--- src/rtl/legv8_pkg.sv ---
// Shared LEGv8 execute-path definitions: ALU op codes, NZCV bit positions and
// the per-entry metadata stored alongside each buffered ALU result.
package legv8_pkg;

  localparam logic [3:0] ALU_AND   = 4'b0000;
  localparam logic [3:0] ALU_ORR   = 4'b0001;
  localparam logic [3:0] ALU_ADD   = 4'b0010;
  localparam logic [3:0] ALU_SUB   = 4'b0110;
  localparam logic [3:0] ALU_PASSB = 4'b0111;
  localparam logic [3:0] ALU_NOR   = 4'b1100;

  localparam int NZCV_N = 3;
  localparam int NZCV_Z = 2;
  localparam int NZCV_C = 1;
  localparam int NZCV_V = 0;

  typedef struct packed {
    logic [3:0] nzcv;
    logic       illegal;
  } res_meta_t;

endpackage

--- src/rtl/ex_alu_stage_alu_core.sv ---
// Purely combinational ALU: computes result, NZCV and an illegal-op flag.
// ORR is reserved and reported illegal until its datapath exists.
module alu_core
  import legv8_pkg::*;
#(
  parameter int DATA_W = 64
) (
  input  logic [3:0]        alu_op,
  input  logic [DATA_W-1:0] op_a,
  input  logic [DATA_W-1:0] op_b,
  output logic [DATA_W-1:0] result,
  output logic [3:0]        nzcv,
  output logic              illegal
);

  logic [DATA_W:0]   sum;
  logic [DATA_W-1:0] b_eff;
  logic              is_sub;

  always_comb begin
    // NOTE: every combinational output gets a default first so no path infers a latch.
    result  = '0;
    nzcv    = '0;
    illegal = 1'b0;
    is_sub  = (alu_op == ALU_SUB);
    b_eff   = is_sub ? ~op_b : op_b;
    sum     = {1'b0, op_a} + {1'b0, b_eff} + {{DATA_W{1'b0}}, is_sub};

    case (alu_op)
      ALU_AND:   result = op_a & op_b;
      ALU_ADD,
      ALU_SUB: begin
        result       = sum[DATA_W-1:0];
        nzcv[NZCV_C] = sum[DATA_W];
        nzcv[NZCV_V] = (op_a[DATA_W-1] == b_eff[DATA_W-1]) &&
                       (sum[DATA_W-1] != op_a[DATA_W-1]);
      end
      ALU_PASSB: result = op_b;
      ALU_NOR:   result = ~(op_a | op_b);
      default:   illegal = 1'b1;
    endcase

    if (!illegal) begin
      nzcv[NZCV_N] = result[DATA_W-1];
      nzcv[NZCV_Z] = (result == '0);
    end
  end

endmodule

--- src/rtl/ex_alu_stage.sv ---
// Execute stage: ALU on accept, results buffered in a DEPTH-entry FIFO with
// valid/ready on both sides. EX_ALU_FLAGS_REG_EN adds the NZCV flags register.
module ex_alu_stage
  import legv8_pkg::*;
#(
  parameter int DATA_W = 64,
  parameter int DEPTH  = 2,
  parameter int TAG_W  = 5
) (
  input  logic              clk,
  input  logic              reset_n,
  input  logic              in_valid,
  output logic              in_ready,
  input  logic [3:0]        alu_op,
  input  logic [DATA_W-1:0] op_a,
  input  logic [DATA_W-1:0] op_b,
  input  logic [TAG_W-1:0]  in_rd,
  input  logic              set_flags,
  output logic              out_valid,
  input  logic              out_ready,
  output logic [DATA_W-1:0] out_result,
  output logic              out_zero,
  output logic [3:0]        out_nzcv,
  output logic [TAG_W-1:0]  out_rd,
  output logic              out_illegal
`ifdef EX_ALU_FLAGS_REG_EN
  ,
  output logic [3:0]        flags_nzcv
`endif
);

  localparam int PTR_W = (DEPTH > 1) ? $clog2(DEPTH) : 1;
  localparam int CNT_W = $clog2(DEPTH + 1);

  logic [DATA_W-1:0] alu_result;
  logic [3:0]        alu_nzcv;
  logic              alu_illegal;

  alu_core #(.DATA_W(DATA_W)) u_alu_core (
    .alu_op  (alu_op),
    .op_a    (op_a),
    .op_b    (op_b),
    .result  (alu_result),
    .nzcv    (alu_nzcv),
    .illegal (alu_illegal)
  );

  logic [DATA_W-1:0] result_mem [DEPTH];
  logic [TAG_W-1:0]  rd_mem     [DEPTH];
  res_meta_t         meta_mem   [DEPTH];

  logic [PTR_W-1:0] wr_ptr, rd_ptr;
  logic [CNT_W-1:0] count;
  logic             push, pop;

  assign in_ready  = (count != CNT_W'(DEPTH));
  assign out_valid = (count != '0);
  assign push      = in_valid && in_ready;
  assign pop       = out_valid && out_ready;

  // NOTE: storage is not reset; outputs are masked by out_valid so stale entries never show.
  always_ff @(posedge clk) begin
    if (push) begin
      result_mem[wr_ptr] <= alu_result;
      rd_mem[wr_ptr]     <= in_rd;
      meta_mem[wr_ptr]   <= '{nzcv: alu_nzcv, illegal: alu_illegal};
    end
  end

  // NOTE: sequential state uses non-blocking assignments only.
  always_ff @(posedge clk) begin
    if (!reset_n) begin
      wr_ptr <= '0;
      rd_ptr <= '0;
      count  <= '0;
    end else begin
      // DEPTH is a power of two, so pointers wrap by natural overflow.
      if (push) wr_ptr <= wr_ptr + PTR_W'(1);
      if (pop)  rd_ptr <= rd_ptr + PTR_W'(1);
      case ({push, pop})
        2'b10:   count <= count + CNT_W'(1);
        2'b01:   count <= count - CNT_W'(1);
        default: count <= count;
      endcase
    end
  end

  assign out_result  = out_valid ? result_mem[rd_ptr]         : '0;
  assign out_nzcv    = out_valid ? meta_mem[rd_ptr].nzcv      : '0;
  assign out_illegal = out_valid ? meta_mem[rd_ptr].illegal   : 1'b0;
  assign out_rd      = out_valid ? rd_mem[rd_ptr]             : '0;
  assign out_zero    = out_valid && (result_mem[rd_ptr] == '0);

`ifdef EX_ALU_FLAGS_REG_EN
  always_ff @(posedge clk) begin
    if (!reset_n) begin
      flags_nzcv <= '0;
    end else if (push && set_flags && !alu_illegal) begin
      flags_nzcv <= alu_nzcv;
    end
  end
`else
  logic unused_set_flags;
  assign unused_set_flags = set_flags;
`endif

endmodule
--- config.mk ---
export PLATFORM = asap7
export DESIGN_NAME = ex_alu_stage
export DESIGN_NICKNAME = d
export VERILOG_FILES = /design/src/rtl/legv8_pkg.sv /design/src/rtl/ex_alu_stage_alu_core.sv /design/src/rtl/ex_alu_stage.sv
export SDC_FILE = /design/constraint.sdc
export NUM_CORES = 1
export LEC_CHECK = 0
export ABC_AREA = 0
export BUFFER_PORTS_ARGS = -buffer_cell BUFx4_ASAP7_75t_R
export CORE_ASPECT_RATIO = 1.1
export CORE_UTILIZATION = 55
export CORNER = WC
export DETAILED_ROUTE_END_ITERATION = 10
export PLACE_DENSITY = 0.92
export SYNTH_ARGS = -nofsm -noshare
export SYNTH_HDL_FRONTEND = slang
export SYNTH_SLANG_ARGS = --single-unit
--- constraint.sdc ---
# times in ps, capacitances in fF
create_clock -name clk -period 1060 [get_ports clk]
set_input_delay 106 -clock clk [delete_from_list [all_inputs] [get_ports clk]]
set_output_delay 106 -clock clk [all_outputs]
set_load 10 [all_outputs]
==> Flow_metrics.wiki, run 1 <==
{| class="wikitable"
! Metric !! Value
|-
| Normalized max-slew margin || 0.1489
|-
| Share of synthesized cell area in and, or, nand and nor gates || 0.3298
|-
| Insertion delay to the later sink of the worst-skew pair || 114 ps
|-
| Number of fillers in the final layout || 2,164
|-
| Count of maximum capacitance violations || 0
|-
| Vertical die dimension || 25.29 microns
|-
| Number of buffer cells added on primary ports || 217
|-
| Die area || 585.9 sq um
|-
| Worst Hold Path Cells || 2
|-
| Post-detailed-routing wire length || 8.104 mm
|-
| Worst path max stage delay || 76 ps
|-
| Cell accounting for the most synthesized area || DFFHQNx1_ASAP7_75t_R
|-
| Slowest stage cell, crit path || OR5x1_ASAP7_75t_R
|-
| Final setup fails || 0
|-
| Power per cell area || 2305 nW/um^2
|-
| Layout area overhead || 16.95%
|-
| Post-synthesis compound-gate area fraction || 0.3339
|-
| Number of iterations in the first detailed-routing pass || 7
|-
| Post-synth net total || 2,661
|-
| Total negative setup slack || 0 ps
|-
| Maximum number of pins on one net before global-route repair || 104
|-
| Yosys top cell area share || 0.1624
|-
| Path type of the worst min-delay path || in -> reg
|-
| Mapped Avg Cell Area || 0.1077 sq um
|-
| Number of buffers between clock root and the deepest sink || 2
|-
| Number of max-slew violations in the final report || 0
|-
| Worst-path cell chain || BUFx4 > NAND2x2 > BUFx2 > BUFx6f > BUFx2 > OR4x1 > AND4x1 > BUFx2 > AND2x2 > AO21x1 > AO21x1 > AOI21x1 > OA31x2 > XNOR2x2 > AO222x2 > OR4x1 > OR5x1 > OR3x1 > OR5x1 > OAI22x1
|-
| Sequential element share of the synthesized area || 0.1624
|-
| Area share of fa/ha/maj cells after synthesis || 0.01479
|-
| Maximum ir drop on the vdd rail || 2.282 mV
|-
| Most frequently used flop master after synthesis || DFFHQNx1_ASAP7_75t_R
|-
| Share of final-layout standard cells stronger than drive strength 1 || 0.4652
|-
| Post-layout nets || 3,006
|-
| Critical Path Sink Type || register
|-
| H-tree depth reported by CTS || 4
|-
| WP data required || 1134 ps
|-
| Maximum clock frequency || 1001 MHz
|-
| Combinational family with the most area after synthesis || compound AO/OA/AOI/OAI gates
|-
| Worst Setup Slack, final || 60.67 ps
|-
| Number of gates resized after CTS || 0
|-
| Type of the worst setup path || in -> reg
|-
| Netlist area before placement || 271.2 sq um
|-
| Vias in the first global route || 23,330
|-
| Result of the run || finished, final reports clean
|-
| Pint || 466.7 uW
|-
| Flop and latch count out of synthesis || 151
|-
| Gate count after technology mapping || 2,518
|-
| # hold bufs at CTS || 0
|-
| Count of boundary I/O pins || 219
|-
| Peak fanout along the critical path || 36
|-
| Minimum period implied by the final worst setup slack || 999.3 ps
|-
| Cell chosen for the clock root || BUFx8_ASAP7_75t_R
|-
| Standby leakage power || 4.018 uW
|-
| Combined buffer and inverter count along the critical path || 5
|-
| Most numerous cell on the critical path || BUFx2_ASAP7_75t_R
|-
| DR DRC count || 0
|-
| Total Routing Usage GR || 0.1595
|-
| Iter 0 DRT Violations || 814
|-
| Antenna-violating nets left || 0
|-
| Net Sw Frac || 0.3560
|-
| Final clock period utilization by the worst path || 0.9428
|-
| Synth warnings || 1
|-
| Cell with the most instances after synthesis || AO21x1_ASAP7_75t_R
|-
| Ant diodes || 0
|-
| Starting utilization of the core area || 0.5596
|-
| CORE AREA || 484.6 sq um
|-
| Combinational cell fraction of total power || 0.476
|-
| Sequential power share || 0.276
|-
| Wire length of the first global-routing pass || 12.13 mm
|-
| Total via count after detailed routing || 26,100
|-
| TritonCTS clock tree || done
|-
| Cell family contributing the most delay on the critical path || simple AND/OR/NAND/NOR gates
|-
| Net switching power figure || 260.2 uW
|-
| Ranking of synthesized cells by area || DFFHQNx1_ASAP7_75t_R (16%), AO21x1_ASAP7_75t_R (9.5%), OA21x2_ASAP7_75t_R (7.3%)
|-
| Width of the die || 23.17 microns
|-
| Row count || 85
|-
| Async set-reset flop share out of synthesis || 0
|-
| Clk slew on worst S/H paths || 20 ps
|-
| Synth unique cells || 46
|-
| Synthesized-area fraction occupied by xor and xnor cells || 0.05624
|-
| Aggregate global routing overflow || 0
|-
| Worst EP arrival || 1073 ps
|-
| Routed vias/inst || 8.569
|-
| Number of buffers added by the clock tree synthesis step || 17
|-
| Measured slew at the worst slew-check pin || 272.4 ps
|-
| Share of total power in the clock network || 0.248
|-
| Critical Path Stages || 20
|-
| Count of clock tree sinks || 151
|-
| Post-Place Setup Slack || -27.59 ps
|-
| Routed wire length per instance || 2.661 microns
|-
| Launching element type of the critical path || input pin
|-
| Number of setup buffers added after CTS || 0
|-
| Post-DP HPWL || 6.330 mm
|-
| Cell depth of the worst flop-to-flop path || 6
|-
| Final weighted congestion in routability-driven placement || 0.6629
|-
| Top cells by instance count after synthesis || AO21x1_ASAP7_75t_R (296), BUFx2_ASAP7_75t_R (223), NAND2x1_ASAP7_75t_R (223), INVx1_ASAP7_75t_R (208), OA21x2_ASAP7_75t_R (194)
|-
| Setup repair after global routing missed its margin || no
|-
| Final Hold Violating Endpoints || 0
|-
| Worst-case clock skew || 9.782 ps
|}
[path summary, 6_finish.rpt]
check,slack (ps),end,from
setup / recovery,61,meta_mem[1][3]$_DFFE_PP_,alu_op[2]
hold / removal,37,register,reset_n
setup reg to reg,402,result_mem[1][54]$_DFFE_PP_,count[1]$_SDFFE_PN0P_
hold reg to reg,80,meta_mem[1][3]$_DFFE_PP_,meta_mem[1][3]$_DFFE_PP_
[power groups by stage]
stage | sequential [uW] | combinational, uW | clock, uW
after floorplan | 199 | 268 | 0
after detailed placement | 204 | 340 | 0
after global routing | 203 | 357 | 185
after global placement | 203 | 334 | 0
after CTS | 202 | 343 | 180
final | 202 | 348 | 181
[cells by family after synthesis]
| logic type | Yosys count |
|---|---|
| flops | 151 |
| simple gates | 963 |
| compound gates | 824 |
| buf+inv | 455 |
| fa+ha+maj | 30 |
| xor+xnor | 95 |
[metrics by stage]
stage	total power [uW]	instances	util	hold slack, ps	cell area [sq um]
finish	730.9	3046	0.6544	37.47	317.1
global route	745.5	3046	0.6544	33.61	317.1
CTS	724.9	3046	0.6544	35.36	317.1
detailed placement	544.1	3014	0.6358	78.98	308.1
global placement	537.2	3014	0.6358	76.67	308.1
floorplan	467.2	2518	-	74.48	272.0
[sequential cells by signal, indices dropped and copies added (netlist names), named ones only]
register and count:
result_mem 128, rd_mem 10, wr_ptr 1, meta_mem 8
count 2, rd_ptr 1
[metal layers]
layer / GRT usage / wire length, microns / vias to the layer above / share of wire
M3: 0.3379 / 4033 / 2572 / 0.50
M5: 0.04449 / 347 / 2 / 0.043
M2: 0.3315 / 2270 / 13540 / 0.28
M7: 0.00009531 / 0 / - / 0
M4: 0.05758 / 1447 / 308 / 0.18
M1: - / - / 9676 / -
M6: 0.001182 / 6 / 0 / 0.00074
[cell type report]
cell class / count / area [sq um] / share of cell area
multi-input cells: 1912 / 199.5 / 0.6290
repair buffers: 573 / 50.51 / 0.1593
flip-flops and latches: 151 / 44.06 / 0.1389
inverters: 208 / 9.098 / 0.02869
clock buffers: 22 / 6.896 / 0.02175
well taps: 170 / 4.957 / 0.01563
clock inverters: 10 / 2.129 / 0.006713
[cells in the final DEF, fill, tap and decap left out, drive strengths merged, types with 4 or more instances in the layout]
cell type / count
INV: 213
DFFHQN: 151
XOR2: 32
AND2: 147
AOI21: 28
AO22: 12
OR5: 9
NOR3: 4
OA211: 112
XNOR2: 63
OA21: 194
AOI22: 4
AO32: 10
AO221: 27
OA22: 5
BUF: 595
NAND2: 224
NAND3: 9
AO211: 9
OAI21: 70
AO21: 296
MAJ: 29
OAI22: 4
OR3: 60
AND3: 104
AOI211: 11
AO222: 32
OR2: 100
AND5: 23
AND4: 110
NOR2: 78
OR4: 95
CKINVDC: 5
Power figures use the tool's default switching activity.
==> inputs of run 2 (changes only) <==
--- a/config.mk
+++ b/config.mk
@@ -8,10 +8,10 @@
 export ABC_AREA = 0
 export BUFFER_PORTS_ARGS = -buffer_cell BUFx4_ASAP7_75t_R
 export CORE_ASPECT_RATIO = 1.1
-export CORE_UTILIZATION = 55
+export CORE_UTILIZATION = 46
 export CORNER = WC
 export DETAILED_ROUTE_END_ITERATION = 10
-export PLACE_DENSITY = 0.92
+export PLACE_DENSITY = 0.81
 export SYNTH_ARGS = -nofsm -noshare
 export SYNTH_HDL_FRONTEND = slang
 export SYNTH_SLANG_ARGS = --single-unit
==> run 2 against run 1 <==
  * Flip-flop and latch count is the same
  * Final area is 0.41% higher
  * Final cell count grew 1.1%
  * Via count down 0.15%
  * Sequential share of layout area down 0.057 points
  * Worst setup slack got worse by 2.7 ps
  * Power up 0.38%
  * Worst hold slack gained 1.4 ps
  * Utilization decreased by 11 points
  * Die area up 18%
  * Global-route usage fell by 2.4 points
  * Critical path depth fell by 1
==> Flow_metrics.wiki, run 2 (synthesis gave the netlist of run 1 again) <==
{| class="wikitable"
! Metric !! Value
|-
| Final weighted congestion in routability-driven placement || 0.6515 (-1.7%)
|-
| Insertion delay to the later sink of the worst-skew pair || 111 ps (-3 ps)
|-
| Aggregate global routing overflow || 0 (unchanged)
|-
| CORE AREA || 586.6 sq um (+21%)
|-
| Routed vias/inst || 8.459 (-1.3%)
|-
| Standby leakage power || 4.045 uW (+0.67%)
|-
| Post-detailed-routing wire length || 8.132 mm (+0.35%)
|-
| Ant diodes || 0 (unchanged)
|-
| Worst path max stage delay || 74 ps (-2 ps)
|-
| Share of final-layout standard cells stronger than drive strength 1 || 0.4684 (+0.003142)
|-
| Post-DP HPWL || 6.532 mm (+3.2%)
|-
| Count of clock tree sinks || 151 (unchanged)
|-
| Critical Path Sink Type || register
|-
| Total via count after detailed routing || 26,060 (-0.15%)
|-
| Largest registers in the final layout || result_mem (128), rd_mem (10), meta_mem (8)
|-
| Path type of the worst min-delay path || in -> reg
|-
| Most frequent standard cell in the layout excluding fill and tap cells || BUFx2_ASAP7_75t_R
|-
| Routed length on M3 || 3.922 mm (-2.8%)
|-
| Clk slew on worst S/H paths || 19 ps (about the same)
|-
| Worst Hold Path Cells || 2 (unchanged)
|-
| Setup repair after global routing missed its margin || no
|-
| Register bank with the most flops || result_mem
|-
| Vias in the first global route || 23,080 (-1.1%)
|-
| Row count || 94 (+11%)
|-
| Cell depth of the worst flop-to-flop path || 7 (+1)
|-
| Number of buffers between clock root and the deepest sink || 2 (unchanged)
|-
| Routed wire length per instance || 2.639 microns (-0.79%)
|-
| Type of the worst setup path || in -> reg
|-
| # hold bufs at CTS || 0 (unchanged)
|-
| Peak fanout along the critical path || 5 (-86%)
|-
| Internal reg-to-reg setup slack || 423 ps (+21 ps)
|-
| Worst-path cell chain || BUFx4 > AND2x4 > AND2x4 > XNOR2x2 > FAx1 > BUFx3 > OR3x1 > AND5x2 > OA211x2 > OA211x2 > OR3x1 > AO221x1 > XOR2x2 > AO222x2 > OR4x1 > OR4x1 > OR3x1 > OR5x1 > OAI22x1
|-
| Starting utilization of the core area || 0.4623 (-0.09732)
|-
| Normalized max-slew margin || 0.1835 (+0.03465)
|-
| Launching element type of the critical path || input pin
|-
| Wire length of the first global-routing pass || 12.13 mm (about the same)
|-
| Iter 0 DRT Violations || 715 (-12%)
|-
| Result of the run || finished, final reports clean
|-
| Minimum period implied by the final worst setup slack || 1002 ps (+2.748 ps)
|-
| Maximum clock frequency || 997.9 MHz (-0.27%)
|-
| Most frequent cells in the layout || BUFx2_ASAP7_75t_R (314), AO21x1_ASAP7_75t_R (296), NAND2x1_ASAP7_75t_R (223)
|-
| Final clock period utilization by the worst path || 0.9454 (+0.002593)
|-
| Total Routing Usage GR || 0.1354 (-0.02410)
|-
| Number of buffer cells added on primary ports || 217 (unchanged)
|-
| H-tree depth reported by CTS || 4 (unchanged)
|-
| Final setup fails || 0 (unchanged)
|-
| Count of maximum capacitance violations || 0 (unchanged)
|-
| Slowest stage cell, crit path || OR5x1_ASAP7_75t_R
|-
| Maximum number of pins on one net before global-route repair || 70 (-33%)
|-
| Share of the core filled with cells || 0.5429 (-0.1116)
|-
| Routed wire length on M4 || 1.284 mm (-11%)
|-
| Number of setup buffers added after CTS || 0 (unchanged)
|-
| Worst EP arrival || 1074 ps (about the same)
|-
| Critical Path Start || alu_op[1]
|-
| Worst-case clock skew || 7.183 ps (-2.599 ps)
|-
| TritonCTS clock tree || done
|-
| Most numerous cell on the critical path || OR3x1_ASAP7_75t_R
|-
| Antenna-violating nets left || 0 (unchanged)
|-
| Number of buffers added by the clock tree synthesis step || 17 (unchanged)
|-
| Worst r2r dst || meta_mem[1][3]$_DFFE_PP_
|-
| Number of gates resized after CTS || 0 (unchanged)
|-
| Final Hold Violating Endpoints || 0 (unchanged)
|-
| Vertical die dimension || 27.46 microns (+8.6%)
|-
| Number of flip-flops in the largest register || 128 (unchanged)
|-
| Number of iterations in the first detailed-routing pass || 6 (-1)
|-
| Power per cell area || 2304 nW/um^2 (about the same)
|-
| Cell chosen for the clock root || BUFx8_ASAP7_75t_R
|-
| Maximum ir drop on the vdd rail || 1.655 mV (-27%)
|-
| Measured slew at the worst slew-check pin || 261.3 ps (-11.09 ps)
|-
| Number of max-slew violations in the final report || 0 (unchanged)
|-
| WL M2 || 2.594 mm (+14%)
|-
| DR DRC count || 0 (unchanged)
|-
| Width of the die || 25.15 microns (+8.5%)
|-
| Die area || 690.7 sq um (+18%)
|-
| WP data required || 1132 ps (-2 ps)
|-
| Hold path startpoint || reset_n
|-
| Hold WS || 38.89 ps (+1.422 ps)
|-
| Layout area overhead || 17.43%
|-
| Start of the worst register-to-register path || count[1]$_SDFFE_PN0P_
|-
| Count of boundary I/O pins || 219 (unchanged)
|-
| Post-layout nets || 3,023 (+0.57%)
|}
==> run 2: changes by cell type in the layout (fill, tap and decap cells not counted) <==
cell / previous run / this run
INVx3_ASAP7_75t_R: 1 / 2
BUFx24_ASAP7_75t_R: 3 / 4
CKINVDCx5p33_ASAP7_75t_R: 4 / 2
BUFx6f_ASAP7_75t_R: 23 / 20
BUFx3_ASAP7_75t_R: 38 / 34
CKINVDCx6p67_ASAP7_75t_R: 1 / 0
BUFx2_ASAP7_75t_R: 292 / 314
BUFx4f_ASAP7_75t_R: 0 / 2
INVx5_ASAP7_75t_R: 3 / 2
BUFx10_ASAP7_75t_R: 1 / 2
BUFx5_ASAP7_75t_R: 4 / 5
==> run 2: per-stage QoR <==
| step | instance area (sq um) | setup slack [ps] | cells | setup TNS (ps) | total power (uW) |
|---|---|---|---|---|---|
| after floorplan | 272.0 | -42.95 | 2518 | -85.87 | 467.2 |
| after global placement | 309.6 | -26.50 | 3049 | -51.47 | 539.5 |
| after detailed placement | 309.6 | -32.75 | 3049 | -64.03 | 544.4 |
| after CTS | 318.4 | 70.21 | 3081 | 0 | 729.8 |
| after global routing | 318.4 | 49.29 | 3081 | 0 | 750.7 |
| final | 318.4 | 57.92 | 3081 | 0 | 733.7 |
==> run 2: metal layers <==
metal | global-route usage | vias to the layer above | share of wire
M1 | - | 9709 | -
M2 | 0.3067 | 13830 | 0.32
M3 | 0.2765 | 2289 | 0.48
M4 | 0.03760 | 227 | 0.16
M5 | 0.03585 | 2 | 0.040
M6 | 0.00008931 | 2 | 0
M7 | 0.001044 | - | 0.00086
==> run 2: critical path: cells and delay by family <==
kind	cells	cell delay [ps]
AOI/OAI and AO/OA	5	273
xor gates and xnor gates	2	92
adders and majority gates	1	40
buffers and inverters	2	83
and+or+nand+nor	9	475
==> run 2: where the power goes <==
| group | total (uW) | switching, uW | internal (uW) |
|---|---|---|---|
| clock | 187 | 60.6 | 126 |
| combinational | 346 | 169 | 174 |
| sequential | 201 | 22.1 | 178 |
==> run 2: worst max-delay path by stage <==
stage	depth (start not counted)	slack, ps	endpoint
3_3_place_gp	19	-26	meta_mem[1][3]$_DFFE_PP_
6_report	19	58	meta_mem[1][3]$_DFFE_PP_
4_1_cts	19	70	meta_mem[0][3]$_DFFE_PP_
3_5_place_dp	19	-33	meta_mem[0][3]$_DFFE_PP_
2_1_floorplan	21	-43	meta_mem[1][3]$_DFFE_PP_
5_1_grt	20	49	meta_mem[0][3]$_DFFE_PP_
==> run 2: cell type report <==
cell class | instances | area [sq um]
Fill cell | 2831 | 268.2
Clock inverter | 7 | 1.108
Clock buffer | 25 | 7.698
Inverter | 208 | 9.098
Sequential cell | 151 | 44.06
Tap cell | 188 | 5.482
Multi-Input combinational cell | 1912 | 199.5
Timing Repair Buffer | 590 | 51.51
==> inputs of run 3 (changes only) <==
--- a/config.mk
+++ b/config.mk
@@ -11,7 +11,7 @@
 export CORE_UTILIZATION = 46
 export CORNER = WC
 export DETAILED_ROUTE_END_ITERATION = 10
-export PLACE_DENSITY = 0.81
+export PLACE_DENSITY = 0.79
 export SYNTH_ARGS = -nofsm -noshare
 export SYNTH_HDL_FRONTEND = slang
 export SYNTH_SLANG_ARGS = --single-unit
==> constraint.sdc (replaced) <==
# times in ps, capacitances in fF
create_clock -name clk -period 950 [get_ports clk]
set_input_delay 95 -clock clk [delete_from_list [all_inputs] [get_ports clk]]
set_output_delay 95 -clock clk [all_outputs]
set_load 10 [all_outputs]
==> run 3 against run 2 <==
  * The flow now finishes with violations (setup timing)
  * Sequential power increased by 11%
  * First-iteration DRC count increased by 9.1%
  * Final area increased by 1.7%
  * Worst hold slack got worse by 11 ps
  * Critical endpoint unchanged
==> Flow_metrics.wiki, run 3 (synthesis gave the netlist of run 1 again) <==
{| class="wikitable"
! Metric !! Value
|-
| Start of the worst register-to-register path || count[1]$_SDFFE_PN0P_
|-
| Slowest stage cell, crit path || OR5x1_ASAP7_75t_R
|-
| Worst Setup Slack, final || -30.30 ps (-88.22 ps)
|-
| CORE AREA || 586.6 sq um (unchanged)
|-
| Antenna-violating nets left || 0 (unchanged)
|-
| Launching element type of the critical path || input pin
|-
| Cell depth of the worst flop-to-flop path || 7 (unchanged)
|-
| Power, Total || 817.8 uW (+11%)
|-
| Count of maximum capacitance violations || 0 (unchanged)
|-
| Number of buffer cells added on primary ports || 217 (unchanged)
|-
| Register bank with the most flops || result_mem
|-
| Vertical die dimension || 27.46 microns (unchanged)
|-
| H-tree depth reported by CTS || 4 (unchanged)
|-
| Most frequent cells in the layout || BUFx2_ASAP7_75t_R (357), AO21x1_ASAP7_75t_R (296), NAND2x1_ASAP7_75t_R (223)
|-
| Routed wire length on M4 || 1.331 mm (+3.7%)
|-
| Measured slew at the worst slew-check pin || 248.3 ps (-12.93 ps)
|-
| Iter 0 DRT Violations || 780 (+9.1%)
|-
| Cell chosen for the clock root || BUFx8_ASAP7_75t_R
|-
| Maximum number of pins on one net before global-route repair || 72 (+2.9%)
|-
| Final Hold Violating Endpoints || 0 (unchanged)
|-
| Final setup fails || 2 (+2)
|-
| Post-DP HPWL || 6.703 mm (+2.6%)
|-
| Wire length of the first global-routing pass || 12.46 mm (+2.7%)
|-
| Number of iterations in the first detailed-routing pass || 4 (-2)
|-
| Maximum clock frequency || 1020 MHz
|-
| Final clock period utilization by the worst path || 1.032
|-
| WL M2 || 2.625 mm (+1.2%)
|-
| Count of boundary I/O pins || 219 (unchanged)
|-
| Power per cell area || 2524 nW/um^2 (+9.5%)
|-
| Cell family contributing the most delay on the critical path || simple AND/OR/NAND/NOR gates
|-
| Result of the run || complete, but fails checks
|-
| Type of the worst setup path || in -> reg
|-
| Post-Place Setup Slack || -138.1 ps (-105.3 ps)
|-
| Starting utilization of the core area || 0.4623 (unchanged)
|-
| Post-detailed-routing wire length || 8.290 mm (+1.9%)
|-
| Worst-case clock skew || 7.138 ps (-0.04482 ps)
|-
| Setup repair after global routing missed its margin || yes
|-
| Share of total power in the clock network || 0.246 (-0.008)
|-
| Post-layout nets || 3,091 (+2.2%)
|-
| Number of buffers between clock root and the deepest sink || 2 (unchanged)
|-
| Layout area overhead || 19.48%
|-
| Pint || 533.2 uW (+12%)
|-
| Clk slew on worst S/H paths || 18 ps (about the same)
|-
| Routed vias/inst || 8.390 (-0.81%)
|-
| Most frequent standard cell in the layout excluding fill and tap cells || BUFx2_ASAP7_75t_R
|-
| Net switching power figure || 280.4 uW (+11%)
|-
| Combinational cell fraction of total power || 0.480 (+0.008)
|-
| Number of flip-flops in the largest register || 128 (unchanged)
|-
| Width of the die || 25.15 microns (unchanged)
|-
| Final weighted congestion in routability-driven placement || 0.6736 (+3.4%)
|-
| Critical Path Start || alu_op[2]
|-
| Routed length on M3 || 3.959 mm (+0.94%)
|-
| Internal reg-to-reg setup slack || 326 ps (-97 ps)
|-
| TritonCTS clock tree || done
|-
| Vias in the first global route || 23,700 (+2.7%)
|-
| Standby leakage power || 4.177 uW (+3.3%)
|-
| Normalized max-slew margin || 0.2239 (+0.04041)
|-
| Share of final-layout standard cells stronger than drive strength 1 || 0.4807 (+0.01237)
|-
| Total negative setup slack || -52.39 ps (-52.39 ps)
|-
| Sequential power share || 0.274 (about the same)
|-
| DR DRC count || 0 (unchanged)
|-
| Combined buffer and inverter count along the critical path || 1 (-1)
|-
| Routed wire length per instance || 2.633 microns (-0.23%)
|-
| Die area || 690.7 sq um (unchanged)
|-
| Peak fanout along the critical path || 4 (-1)
|-
| Ant diodes || 0 (unchanged)
|-
| Row count || 94 (unchanged)
|-
| Critical Path Sink Type || register
|-
| Share of the core filled with cells || 0.5523 (+0.009471)
|-
| Critical Path Stages || 19 (unchanged)
|-
| Worst path max stage delay || 81 ps (+6 ps)
|-
| Worst Hold Path Cells || 2 (unchanged)
|-
| Number of buffers added by the clock tree synthesis step || 17 (unchanged)
|-
| Count of clock tree sinks || 151 (unchanged)
|-
| Number of max-slew violations in the final report || 0 (unchanged)
|-
| Minimum period implied by the final worst setup slack || 980.3 ps
|-
| Hold WS || 27.71 ps (-11.18 ps)
|-
| Insertion delay to the later sink of the worst-skew pair || 111 ps (about the same)
|-
| Largest registers in the final layout || result_mem (128), rd_mem (10), meta_mem (8)
|-
| Worst r2r dst || result_mem[0][38]$_DFFE_PP_
|-
| Failing checks || setup timing
|-
| Worst EP arrival || 1051 ps (-23 ps)
|-
| Path type of the worst min-delay path || in -> reg
|-
| Most numerous cell on the critical path || OR5x1_ASAP7_75t_R
|-
| Total via count after detailed routing || 26,410 (+1.3%)
|-
| Maximum ir drop on the vdd rail || 1.733 mV (+4.7%)
|-
| Net Sw Frac || 0.3429 (-0.0009463)
|-
| Number of fillers in the final layout || 2,858 (+0.95%)
|-
| WP data required || 1021 ps (-111 ps)
|-
| # hold bufs at CTS || 0 (unchanged)
|-
| Total Routing Usage GR || 0.1389 (+0.003544)
|-
| Worst-path cell chain || BUFx12f > AND2x4 > AND2x4 > XNOR2x2 > FAx1 > OA21x2 > AO21x1 > AND3x1 > XOR2x2 > AO222x2 > OR5x1 > OR4x1 > OR4x1 > OR5x1 > OR5x1 > OR4x1 > OR3x1 > OR5x1 > OAI22x1
|-
| Setup crit end || meta_mem[1][3]$_DFFE_PP_
|-
| Aggregate global routing overflow || 0 (unchanged)
|}
==> run 3: cell count changes in the layout (fill, tap and decap cells not counted), sizes merged <==
cell / before / now
CKINVDC: 2 / 0
BUF: 615 / 682
INV: 213 / 215
==> run 3: routing by layer <==
layer,global-route usage,share of wire
M3,0.2818,0.48
M6,0.0001786,0.0012
M7,0.001044,0.0011
M2,0.3160,0.32
M4,0.03722,0.16
M5,0.03915,0.043
==> run 3: layout make-up <==
cell class	instances	area, sq um	area share
Inverter	208	9.098	0.02808
Clock buffer	24	7.494	0.02313
Sequential cell	151	44.06	0.1360
Clock inverter	7	0.5395	0.001665
Tap cell	188	5.482	0.01692
Timing Repair Buffer	658	57.82	0.1785
Multi-Input combinational cell	1912	199.5	0.6157
==> run 3: metrics by stage <==
step,instance area (sq um),std cells
after floorplan,272.0,2518
after global placement,315.0,3115
after detailed placement,315.0,3115
after CTS,323.5,3147
after global routing,324.0,3148
final,324.0,3148
==> run 3: worst min-delay path by stage <==
stage | startpoint | slack [ps] | to
after global placement | meta_mem[1][3]$_DFFE_PP_ | 80 | meta_mem[1][3]$_DFFE_PP_
after CTS | reset_n | 28 | wr_ptr$_SDFFE_PN0P_
final | reset_n | 28 | register
after detailed placement | meta_mem[1][3]$_DFFE_PP_ | 79 | meta_mem[1][3]$_DFFE_PP_
after floorplan | meta_mem[1][3]$_DFFE_PP_ | 74 | meta_mem[1][3]$_DFFE_PP_
after global routing | reset_n | 25 | wr_ptr$_SDFFE_PN0P_
==> run 3: what timing repair did <==
action	in CTS	in global routing
cloned	0	0
gates resized for setup	10	9
pin swaps	4	0
hold endpoints to repair	0	0
setup buffers	1	1
endpoints found under the setup margin	2	2
==> run 3: worst reg2reg max path, stage by stage, from the launching register on <==
cell and delay (ps):
DFFHQNx1_ASAP7_75t_R 108, INVx1_ASAP7_75t_R 44, NAND2x1_ASAP7_75t_R 55, INVx1_ASAP7_75t_R 31, OR3x1_ASAP7_75t_R 125, BUFx5_ASAP7_75t_R 131
AND2x2_ASAP7_75t_R 85, AOI21x1_ASAP7_75t_R 19
==> run 3: power by group through the flow <==
| stage | logic [uW] | registers (uW) | clock network, uW |
|---|---|---|---|
| 6_report | 393 | 224 | 201 |
| 2_1_floorplan | 299 | 222 | 0 |
| 3_3_place_gp | 381 | 227 | 0 |
| 5_1_grt | 406 | 226 | 206 |
| 4_1_cts | 388 | 224 | 200 |
| 3_5_place_dp | 386 | 227 | 0 |
